### src/rtl/operand_entry_ctrl.sv
// ---------------------------------------------------------------------------
// operand_entry_ctrl
//
// Purpose:
//   Lets a user load two 8-bit operands from slide switches and step through
//   an operation select by using two push-buttons. Each button is
//   synchronized and debounced. Each clean press is turned into a
//   single-cycle pulse.
//   A three-state FSM steers LoadKey presses:
//     WAIT_A: the press loads Ain.
//     WAIT_B: the press loads Bin.
//     SHOW:   the press returns the FSM to WAIT_A.
//   Every operand load produces a one-cycle strobe E on the following edge.
//   OpKey presses step Operation modulo 4 in any state.
//
// Parameters:
//   DEBOUNCE_CYCLES  consecutive stable cycles before a key level change is
//                    accepted (2..65535)
//
// Ports:
//   clk_i          system clock, rising-edge active
//   rst_i          asynchronous active-high reset
//   switches_i     [7:0] operand value from slide switches
//   load_key_i     raw bouncy LoadKey button, active-high
//   op_key_i       raw bouncy OpKey button, active-high
//   ain_o          [7:0] registered operand A
//   bin_o          [7:0] registered operand B
//   sel_o          registered operand select (0 = A, 1 = B)
//   e_o            registered one-cycle load strobe
//   operation_o    [1:0] registered operation select
//   state_o        [1:0] current FSM state (WAIT_A=00, WAIT_B=01, SHOW=10)
// ---------------------------------------------------------------------------
module operand_entry_ctrl #(
  parameter int unsigned DEBOUNCE_CYCLES = 16
) (
  input  logic       clk_i,
  input  logic       rst_i,
  input  logic [7:0] switches_i,
  input  logic       load_key_i,
  input  logic       op_key_i,
  output logic [7:0] ain_o,
  output logic [7:0] bin_o,
  output logic       sel_o,
  output logic       e_o,
  output logic [1:0] operation_o,
  output logic [1:0] state_o
);

  localparam int DATA_W = 8;
  localparam int NKEYS  = 2;
  localparam int KEY_LD = 0;
  localparam int KEY_OP = 1;

  // The counter only has to reach DEBOUNCE_CYCLES-1. At that value, the
  // next differing edge is the accepting one.
  localparam int CNT_W = (DEBOUNCE_CYCLES > 2) ? $clog2(DEBOUNCE_CYCLES) : 1;
  localparam logic [CNT_W-1:0] CNT_LAST = CNT_W'(DEBOUNCE_CYCLES - 1);

  typedef enum logic [1:0] {
    WAIT_A  = 2'b00,
    WAIT_B  = 2'b01,
    SHOW    = 2'b10,
    ILLEGAL = 2'b11
  } state_t;

  // -------------------------------------------------------------------------
  // Key conditioning state (index 0 = LoadKey, index 1 = OpKey)
  // -------------------------------------------------------------------------
  logic [NKEYS-1:0]            sync1_q;
  logic [NKEYS-1:0]            sync2_q;
  logic [NKEYS-1:0]            deb_q;
  logic [NKEYS-1:0]            deb_d;
  logic [NKEYS-1:0]            deb_dly_q;
  logic [NKEYS-1:0][CNT_W-1:0] cnt_q;
  logic [NKEYS-1:0][CNT_W-1:0] cnt_d;
  logic [NKEYS-1:0]            press;

  // -------------------------------------------------------------------------
  // Control / datapath state
  // -------------------------------------------------------------------------
  state_t            state_q;
  state_t            state_d;
  logic [DATA_W-1:0] ain_q;
  logic [DATA_W-1:0] ain_d;
  logic [DATA_W-1:0] bin_q;
  logic [DATA_W-1:0] bin_d;
  logic              sel_q;
  logic              sel_d;
  logic              pend_q;
  logic              pend_d;
  logic              e_q;
  logic [1:0]        op_q;
  logic [1:0]        op_d;

  // -------------------------------------------------------------------------
  // Synchronizers: two flops per key before anything else looks at them
  // -------------------------------------------------------------------------
  always_ff @(posedge clk_i or posedge rst_i) begin
    if (rst_i) begin
      sync1_q <= '0;
      sync2_q <= '0;
    end else begin
      sync1_q <= {op_key_i, load_key_i};
      sync2_q <= sync1_q;
    end
  end

  // -------------------------------------------------------------------------
  // Debounce
  //
  // The counter runs only while the synchronized level disagrees with the
  // debounced level. Any agreement clears it, so a bounce shorter than
  // DEBOUNCE_CYCLES never reaches the accept point.
  // -------------------------------------------------------------------------
  always_comb begin
    deb_d = deb_q;
    cnt_d = cnt_q;
    for (int k = 0; k < NKEYS; k++) begin
      if (sync2_q[k] == deb_q[k]) begin
        cnt_d[k] = '0;
      end else if (cnt_q[k] == CNT_LAST) begin
        deb_d[k] = sync2_q[k];
        cnt_d[k] = '0;
      end else begin
        cnt_d[k] = cnt_q[k] + CNT_W'(1);
      end
    end
  end

  always_ff @(posedge clk_i or posedge rst_i) begin
    if (rst_i) begin
      deb_q     <= '0;
      deb_dly_q <= '0;
      cnt_q     <= '0;
    end else begin
      deb_q     <= deb_d;
      deb_dly_q <= deb_q;
      cnt_q     <= cnt_d;
    end
  end

  // Rising edge of the debounced level only; releases produce nothing.
  assign press = deb_q & ~deb_dly_q;

  // -------------------------------------------------------------------------
  // FSM, next-state and register updates
  //
  // Switches are sampled directly on the load edge. The operator sets the
  // switches well before pressing the key, and the key path adds
  // DEBOUNCE_CYCLES+2 cycles of settling, so the value is static here.
  // -------------------------------------------------------------------------
  always_comb begin
    state_d = state_q;
    ain_d   = ain_q;
    bin_d   = bin_q;
    sel_d   = sel_q;
    pend_d  = 1'b0;
    op_d    = op_q;

    case (state_q)
      WAIT_A: begin
        if (press[KEY_LD]) begin
          ain_d   = switches_i;
          sel_d   = 1'b0;
          pend_d  = 1'b1;
          state_d = WAIT_B;
        end
      end
      WAIT_B: begin
        if (press[KEY_LD]) begin
          bin_d   = switches_i;
          sel_d   = 1'b1;
          pend_d  = 1'b1;
          state_d = SHOW;
        end
      end
      SHOW: begin
        if (press[KEY_LD]) begin
          state_d = WAIT_A;
        end
      end
      default: begin
        // The unused encoding recovers to WAIT_A on the next edge.
        state_d = WAIT_A;
      end
    endcase

    // OpKey acts independently of the FSM, so it can coincide with a load.
    if (press[KEY_OP]) begin
      op_d = op_q + 2'd1;
    end
  end

  always_ff @(posedge clk_i or posedge rst_i) begin
    if (rst_i) begin
      state_q <= WAIT_A;
    end else begin
      state_q <= state_d;
    end
  end

  // pend_q marks "an operand was loaded on the previous edge".
  // E is that mark delayed by one more edge. As a result, Sel and the operand
  // are already stable for a full cycle before E rises.
  always_ff @(posedge clk_i or posedge rst_i) begin
    if (rst_i) begin
      ain_q  <= '0;
      bin_q  <= '0;
      sel_q  <= 1'b0;
      pend_q <= 1'b0;
      e_q    <= 1'b0;
      op_q   <= 2'b00;
    end else begin
      ain_q  <= ain_d;
      bin_q  <= bin_d;
      sel_q  <= sel_d;
      pend_q <= pend_d;
      e_q    <= pend_q;
      op_q   <= op_d;
    end
  end

  assign ain_o       = ain_q;
  assign bin_o       = bin_q;
  assign sel_o       = sel_q;
  assign e_o         = e_q;
  assign operation_o = op_q;
  assign state_o     = state_q;

endmodule

### config.mk
export PLATFORM = asap7
export DESIGN_NAME = operand_entry_ctrl
export DESIGN_NICKNAME = d
export VERILOG_FILES = /design/src/rtl/operand_entry_ctrl.sv
export SDC_FILE = /design/constraint.sdc
export NUM_CORES = 1
export LEC_CHECK = 0
export BUFFER_PORTS_ARGS = -buffer_cell BUFx3_ASAP7_75t_R
export CAP_MARGIN = 0
export CORE_MARGIN = 2
export CORE_UTILIZATION = 60
export CORNER = WC
export DETAILED_ROUTE_END_ITERATION = 12
export PLACE_DENSITY = 0.86
export SYNTH_ARGS = -nofsm -noshare
export SYNTH_HDL_FRONTEND = slang
export SYNTH_SLANG_ARGS = --single-unit
### constraint.sdc
# times in ps, capacitances in fF
create_clock -name clk_i -period 735 [get_ports clk_i]
set_input_delay 36.75 -clock clk_i [delete_from_list [all_inputs] [get_ports clk_i]]
set_output_delay 36.75 -clock clk_i [all_outputs]
set_load 1 [all_outputs]
Word level (Yosys, flattened, before mapping)
Cells that the tools add are included.
Widths: inputs -> output; s select.
- output and inout bits: 22
- bits in registers: 39
- muxes and demuxes: 13
- eq/ne operators: 9
- bitwise gates (word level): 4
- add/sub/neg operators: 3
- reduce and logical (&&, ||, !) cells: 9
- operators by type and width (cell ; number):
    $mux 4 ; 4
    $add 4x1->4 const B ; 2
    $eq 4x4->1 const B ; 2
    $reduce_and 2->1 ; 4
    $mux 2 ; 3
    $ne 2x2->1 const B ; 3
    $pmux 2 s3 ; 1
    $reduce_and 3->1 ; 2
    $mux 1 ; 4
    $add 2x1->2 const B ; 1
    $and 2x2->2 ; 1
    $eq 1x1->1 ; 2
    $eq 2x1->1 const B ; 1
    $eq 2x2->1 const B ; 1
    $logic_not 2->1 ; 1
    $not 1->1 ; 2
    $not 2->2 ; 1
    $pmux 1 s2 ; 1
    $reduce_bool 2->1 ; 1
    $reduce_or 2->1 ; 1

Depth between registers and ports, before layout
Gate-level depths: netlist of run 1.
- depth after elaboration: 4
- gate-level depth with buffers: 5
- depth with buffers taken out: 3

Worst setup path before layout of run 1
No wires, ideal clock.
- path kind: register -> register
- from: register state_q[0], in the netlist state_o[0]
- to: register bin_q[0], in the netlist bin_o[0]
- slack: 450.9 ps
- buffers on the path: 2
- arrival time: 250.1 ps
- data required time: 701.0 ps
- stages on the path, launching flop included: 6
- clock period less this slack: 284.1 ps
- cells stage by stage: DFFASRHQNx1 > BUFx6f > INVx5 > AND4x1 > BUFx3 > OA21x2
- word-level cells in the longest chain between the ends: 2
- RTL lines (element ; line ; source):
    start, declared ; 81 ; state_t state_q;
    start signal, assigned ; 198 ; state_q <= state_d;
    $eq 2x1->1 ; 160 ; case (state_q)
    $reduce_and 2->1 (no line) ; -- ;
    end signal, assigned ; 215 ; bin_q <= bin_d;
    end, declared ; 85 ; logic [DATA_W-1:0] bin_q;
No other way between the ends.
A chain may end at the register's enable or synchronous reset.

Final worst setup path of run 1
- from: register deb_q[0]
- to: register bin_q[6], in the netlist bin_o[6]
- word-level cells in the longest chain between the ends: 2
- RTL lines (element ; line ; source):
    start, declared ; 71 ; logic [NKEYS-1:0] deb_q;
    start signal, assigned ; 132 ; deb_q <= '0;
    start signal, assigned ; 136 ; deb_q <= deb_d;
    $and 2x2->2 ; 143 ; assign press = deb_q & ~deb_dly_q;
    $reduce_and 2->1 (no line) ; -- ;
No other way between the ends.

==> results of run 1 <==
## final timing paths
| path | startpoint | endpoint | slack, ps |
|---|---|---|---|
| worst max-delay path | deb_q[0] | bin_o[6] | 304 |
| worst min-delay path | rst_i | cnt_q[1] | 6 |
| worst max register to register | deb_q[0] | bin_o[6] | 304 |
| worst min register to register | sync1_q[0] | sync2_q[0] | 63 |
| max in group asynchronous | rst_i | pend_q | 670 |
| min in group clk_i | op_key_i | sync1_q[1] | 23 |
## registers in the layout, indices dropped and copies added (netlist names)
name	count
operation_o	2
deb_q	2
sync2_q	2
ain_o	8
bin_o	8
cnt_q	8
deb_dly_q	2
sel_o	1
state_o	2
sync1_q	2
e_o	1
pend_q	1
## metal layers
| metal | share of wire, % | global-route usage (%) | routed length, µm |
|---|---|---|---|
| M5 | 4.3 | 1.85 | 20 |
| M6 | 0 | 0 | 0 |
| M2 | 32 | 10.2 | 149 |
| M4 | 12 | 3.01 | 57 |
| M3 | 51 | 10.6 | 233 |
| M7 | 0 | 0 | 0 |
## metrics by stage
step	hold slack, ps	setup WS, ps	area, µm²	utilization, %
after CTS	7.96	310	31.1	78.6
after detailed placement	41.5	321	29.9	75.6
final	6.36	304	31.1	78.6
after global routing	4.24	289	31.1	78.6
after global placement	41.4	332	29.9	75.6
after floorplan	17.9	451	26.5	-
## area by class of cell
class / count / share of cell area, %
multi-input cells: 68 / 23.9
inverters: 39 / 5.72
tie cells: 39 / 5.49
clock inverters: 2 / 0.563
repair buffers: 39 / 10.7
flip-flops and latches: 39 / 47.5
clock buffers: 6 / 1.83
well taps: 46 / 4.31
## logic make-up (layout without fill, tap and decap cells)
family | after synthesis | in the layout
buffers and inverters | 48 | 86
other | 1 | 39
XOR/XNOR | 5 | 5
AO/OA/AOI/OAI | 24 | 24
AND/OR/NAND/NOR | 39 | 39
flip-flops | 39 | 39
## layout by cell type (no fill, tap or decap)
cell type	count
DFFASRHQNx1	39
TIEHIx1	39
INVx1	37
BUFx3	33
OA21x2	12
BUFx2	11
AOI21x1	9
AND5x1	8
OR5x1	8
AND3x1	7
NAND2x1	4
XOR2x2	4
AND2x2	4
OR4x1	3
INVx5	2
OR3x1	2
OAI21x1	2
AND4x1	1
AO21x2	1
NOR3x1	1
NOR2x1	1
XNOR2x2	1
INVx2	1
INVx3	1
BUFx10	1
## report_power, final
part / total [mW] / switching [mW] / internal, mW
Sequential: 0.0355 / 0.00161 / 0.0338
Combinational: 0.00790 / 0.00398 / 0.00369
Clock: 0.0278 / 0.0166 / 0.0112
Total: 0.0712 / 0.0222 / 0.0487
## what timing repair did
item	in CTS	in global routing
gates resized for setup	0	0
endpoints found under the hold margin	2	0
hold buffers	6	0
setup buffers	0	0
## worst max-delay path, delay by kind of cell, from the launching register on
kind / cells / cell delay [ps]
AND/OR/NAND/NOR: 1 / 106
flip-flops: 1 / 155
AO/OA/AOI/OAI: 1 / 53
buffers and inverters: 1 / 88
==> results.ini, run 1 <==
[status]
outcome=completed

[clock_network]
clk_path_buf_depth=2
tritoncts=done
htree_levels=2
cts_root_buf=BUFx2
clk_latency_ps=81
clk_pin_slew_worst_paths_ps=58
clock-sinks=39
cts_made_buffers=5

[synthesis]
synth_top_cell_by_area=DFFASRHQNx1
ys_top_cells_by_area=DFFASRHQNx1 59%, INVx1 6.7%, OA21x2 4.9%
yosysWarnings=1
syn_avg_cell_area_um2=0.159
synth_fa_ha_area_share_pct=0
syn-instance-count=156
syn-cell-area_um2=24.9
synth_top_cell_area_share_pct=59.4
synth_commonest_cells=39 x DFFASRHQNx1, 38 x INVx1, 12 x OA21x2, 9 x AOI21x1
synth-compound-area-share_pct=10.5
synth_comb_area_leader=simple AND/OR/NAND/NOR gates
yosysUniqueCellTypes=23
ys.flop_type=DFFASRHQNx1
synth-seq-cells=39
synth_seq_area_share_pct=59.4
synth_most_common_cell=DFFASRHQNx1
post_synth_and_or_nand_nor_area_fraction_pct=16.1
synth_xor_area_share_pct=3.22
synthArstFlopShare_pct=100

[timing]
final-hold-violation-count=0
maxSlewHeadroom_pct=22.5
tns_ps=0
max_slew.worst_pin.slew_ps=248
period_minus_slack_ps=431
clock_skew_ps=8.01
timing.final.crit_share_pct=58.6
clock.fmax_ghz=2.32
setup_violations=0
rsz0062_at_grt=false
final_max_slew_viol_count=0

[setup_path]
cp_slowest_stage_delay_ps=155
crit_arrival_ps=486
endpoint_kind=flip-flop
crit_path_start_kind=flip-flop
rr_worst_depth=3
crit_type=flip-flop to flip-flop
cp.required_ps=790
crit_chain=INVx1 > AND4x1 > OA21x2
cp_max_fo=13
critPathSlowestCell=DFFASRHQNx1

[min_path]
hp-class=input pin to async pin

[pwr]
ir_worst_vdd_mv=1.11
power_uw=71.2
leakage_nw=325
powerDensity_nw_per_um2=2290

[layout]
fin_nets=243
drive_gt1_share_pct=30.6
final_cells=278
n_fill_cell=195
antenna_cells=0
regArea_um2=14.8
multi_input_area_um2=7.42
syn_to_final_growth_pct=25.0

[routing]
avgViaCountPerCell=6.12
routed_wl_um=461
vias=1702
drt-initial-drc-count=33
routedWlPerCell_um=1.66
drc=0
ant_nets=0
drt_pass1_iterations=4

[place]
dp.final_hpwl_um=355
io_buffers=33
dp.cells=264
gp_routability_congestion=0.517

[global_routing]
grt_pass1_vias=1528
grt_max_degree=40
grt_pass1_wl_um=743
global_route.usage.total_pct=5.23
overflow=0

[die]
die_x_um=10.4
start_util_pct=62.9
dieHeight_um=10.4
rows=23
core_region_area_um2=39.6
die_area_um2=109
pin_count=34

[job]
cap_violations=0

Power figures use the tool's default switching activity.
==> run 2: changes to the inputs <==
--- a/config.mk
+++ b/config.mk
@@ -8,10 +8,10 @@
 export BUFFER_PORTS_ARGS = -buffer_cell BUFx3_ASAP7_75t_R
 export CAP_MARGIN = 0
 export CORE_MARGIN = 2
-export CORE_UTILIZATION = 60
+export CORE_UTILIZATION = 56
 export CORNER = WC
 export DETAILED_ROUTE_END_ITERATION = 12
-export PLACE_DENSITY = 0.86
+export PLACE_DENSITY = 0.81
 export SYNTH_ARGS = -nofsm -noshare
 export SYNTH_HDL_FRONTEND = slang
 export SYNTH_SLANG_ARGS = --single-unit
==> constraint.sdc (replaced) <==
# times in ps, capacitances in fF
create_clock -name clk_i -period 400 [get_ports clk_i]
set_input_delay 20 -clock clk_i [delete_from_list [all_inputs] [get_ports clk_i]]
set_output_delay 20 -clock clk_i [all_outputs]
set_load 1 [all_outputs]
==> run 2 against run 1 <==
Effect of this change: global-route usage is 0.086 points lower; sequential share of layout area fell by 0.92 points; hold slack better by 3.2 ps; first-iteration DRC count increased by 33%; via count down 1.9%; die area is 4.4% higher; combinational power grew 90%; critical endpoint is now state_o[1].
==> results.ini, run 2 (synthesized netlist as in run 1, its figures left out) <==
[global_routing]
use_m2_pct=10.1
grt_pass1_vias=1627
grt_use_m3_pct=10.2
global_route.usage.total_pct=5.15
overflow=0
grt_max_degree=40
top_usage_layer=M3
grtUsagem4_pct=2.26
grt_pass1_wl_um=755

[timing]
maxSlewHeadroom_pct=16.4
final_max_slew_viol_count=0
clock_skew_ps=8.21
final-hold-violation-count=0
period_minus_slack_ps=332
max_slew.worst_pin.slew_ps=267
tns_ps=0
setup_slack_ps=67.9
rsz0062_at_grt=false
timing.final.crit_share_pct=83.0
clock.fmax_ghz=3.01
setup_violations=0

[min_path]
whs_endpoint=sync1_q[1]
hp-class=input pin to flip-flop
hp-start=op_key_i
whs_path_depth=4

[routing]
drc=0
routed_wl_um=451
routedWlPerCell_um=1.57
wl_m4_um=46
avgViaCountPerCell=5.80
route.m3.wl_um=226
drt_pass1_iterations=3
drt-initial-drc-count=44
vias=1670
ant_nets=0
wl_m2_um=148

[place]
dp.cells=273
place_ws_ps=89.2
io_buffers=33
gp_routability_congestion=0.535
dp.final_hpwl_um=346

[clock_network]
cts_made_buffers=5
cts_root_buf=BUFx2
clk_pin_slew_worst_paths_ps=52
clock-sinks=39
clk_path_buf_depth=2
post_cts_resized=0
hold_buffers=7
postCtsSetupRepairBufs=0
tritoncts=done
htree_levels=2
clk_latency_ps=78

[setup_path]
crit_chain=INVx1 > BUFx2 > BUFx3
cp_num_buf_inv=3
timing.rr.start=deb_q[0]
rr_worst_depth=3
r2r_slack_ps=77
crit_arrival_ps=312
endpoint_kind=output port
cp_slowest_stage_delay_ps=113
crit_type=flip-flop to output port
cp.required_ps=380
cp_max_fo=11
startpoint=state_o[1]
crit_path_start_kind=flip-flop
r2r-end=bin_o[4]
cpLargestDelayFamily=buffers and inverters
critPathSlowestCell=DFFASRHQNx1

[die]
start_util_pct=58.3
pin_count=34
dieHeight_um=10.7
core_region_area_um2=42.7
rows=24
die_area_um2=114
die_x_um=10.7

[layout]
drive_gt1_share_pct=32.9
fin_nets=251
n_fill_cell=226
syn_to_final_growth_pct=27.5
final_cell_mix=39 x DFFASRHQNx1, 39 x TIEHIx1, 37 x INVx1
antenna_cells=0
regArea_um2=14.8
fin_util_pct=74.3
final_cells=288
multi_input_area_um2=7.42

[pwr]
powerDensity_nw_per_um2=4070
leakage_nw=337
ir_worst_vdd_mv=1.12

[status]
outcome=completed

[job]
cap_violations=0

[run 2: cell types whose count changed in the layout (fill, tap and decap cells not counted), sizes merged]
cell  before  now
BUF       45   55
INV       41   39
[run 2: how the worst max path moves through the flow]
stage / endpoint / slack (ps) / cells after the start
after detailed placement: bin_o[3] / 89 / 3
final: state_o[1] / 68 / 3
after floorplan: bin_o[0] / 116 / 5
after CTS: state_o[1] / 70 / 3
after global routing: state_o[1] / 53 / 3
after global placement: bin_o[0] / 92 / 3
[run 2: layout make-up]
type,instances,share of cell area (%)
timing repair buffer,47,12.3
inverter,39,5.61
multi-input combinational,68,23.4
tap,48,4.41
tie,39,5.38
clock buffer,8,2.25
sequential,39,46.6
[run 2: routing by layer]
layer	vias to the layer above	share of wire, %
M7	-	0
M6	0	0
M5	0	6.4
M4	26	10
M3	121	50
M2	888	33
M1	635	-
[run 2: report_power, final]
| part | leakage, nW | switching [mW] | internal, mW |
|---|---|---|---|
| Clock | 10.8 | 0.0273 | 0.0219 |
| Sequential | 84.9 | 0.00243 | 0.0622 |
| Combinational | 242 | 0.00786 | 0.00693 |
| Total | 337 | 0.0376 | 0.0910 |
[run 2: worst min-delay path, cell delays in order]
cell   delay, ps
BUFx2         23
BUFx2         26
BUFx3         24
BUFx2         26
[run 2: through the flow]
step	power [mW]	hold slack, ps	area [µm²]
2_1_floorplan	0.0763	1.14	26.5
3_3_place_gp	0.0803	24.6	30.5
3_5_place_dp	0.0807	24.8	30.5
4_1_cts	0.130	5.56	31.7
5_1_grt	0.133	3.87	31.7
6_report	0.129	9.56	31.7
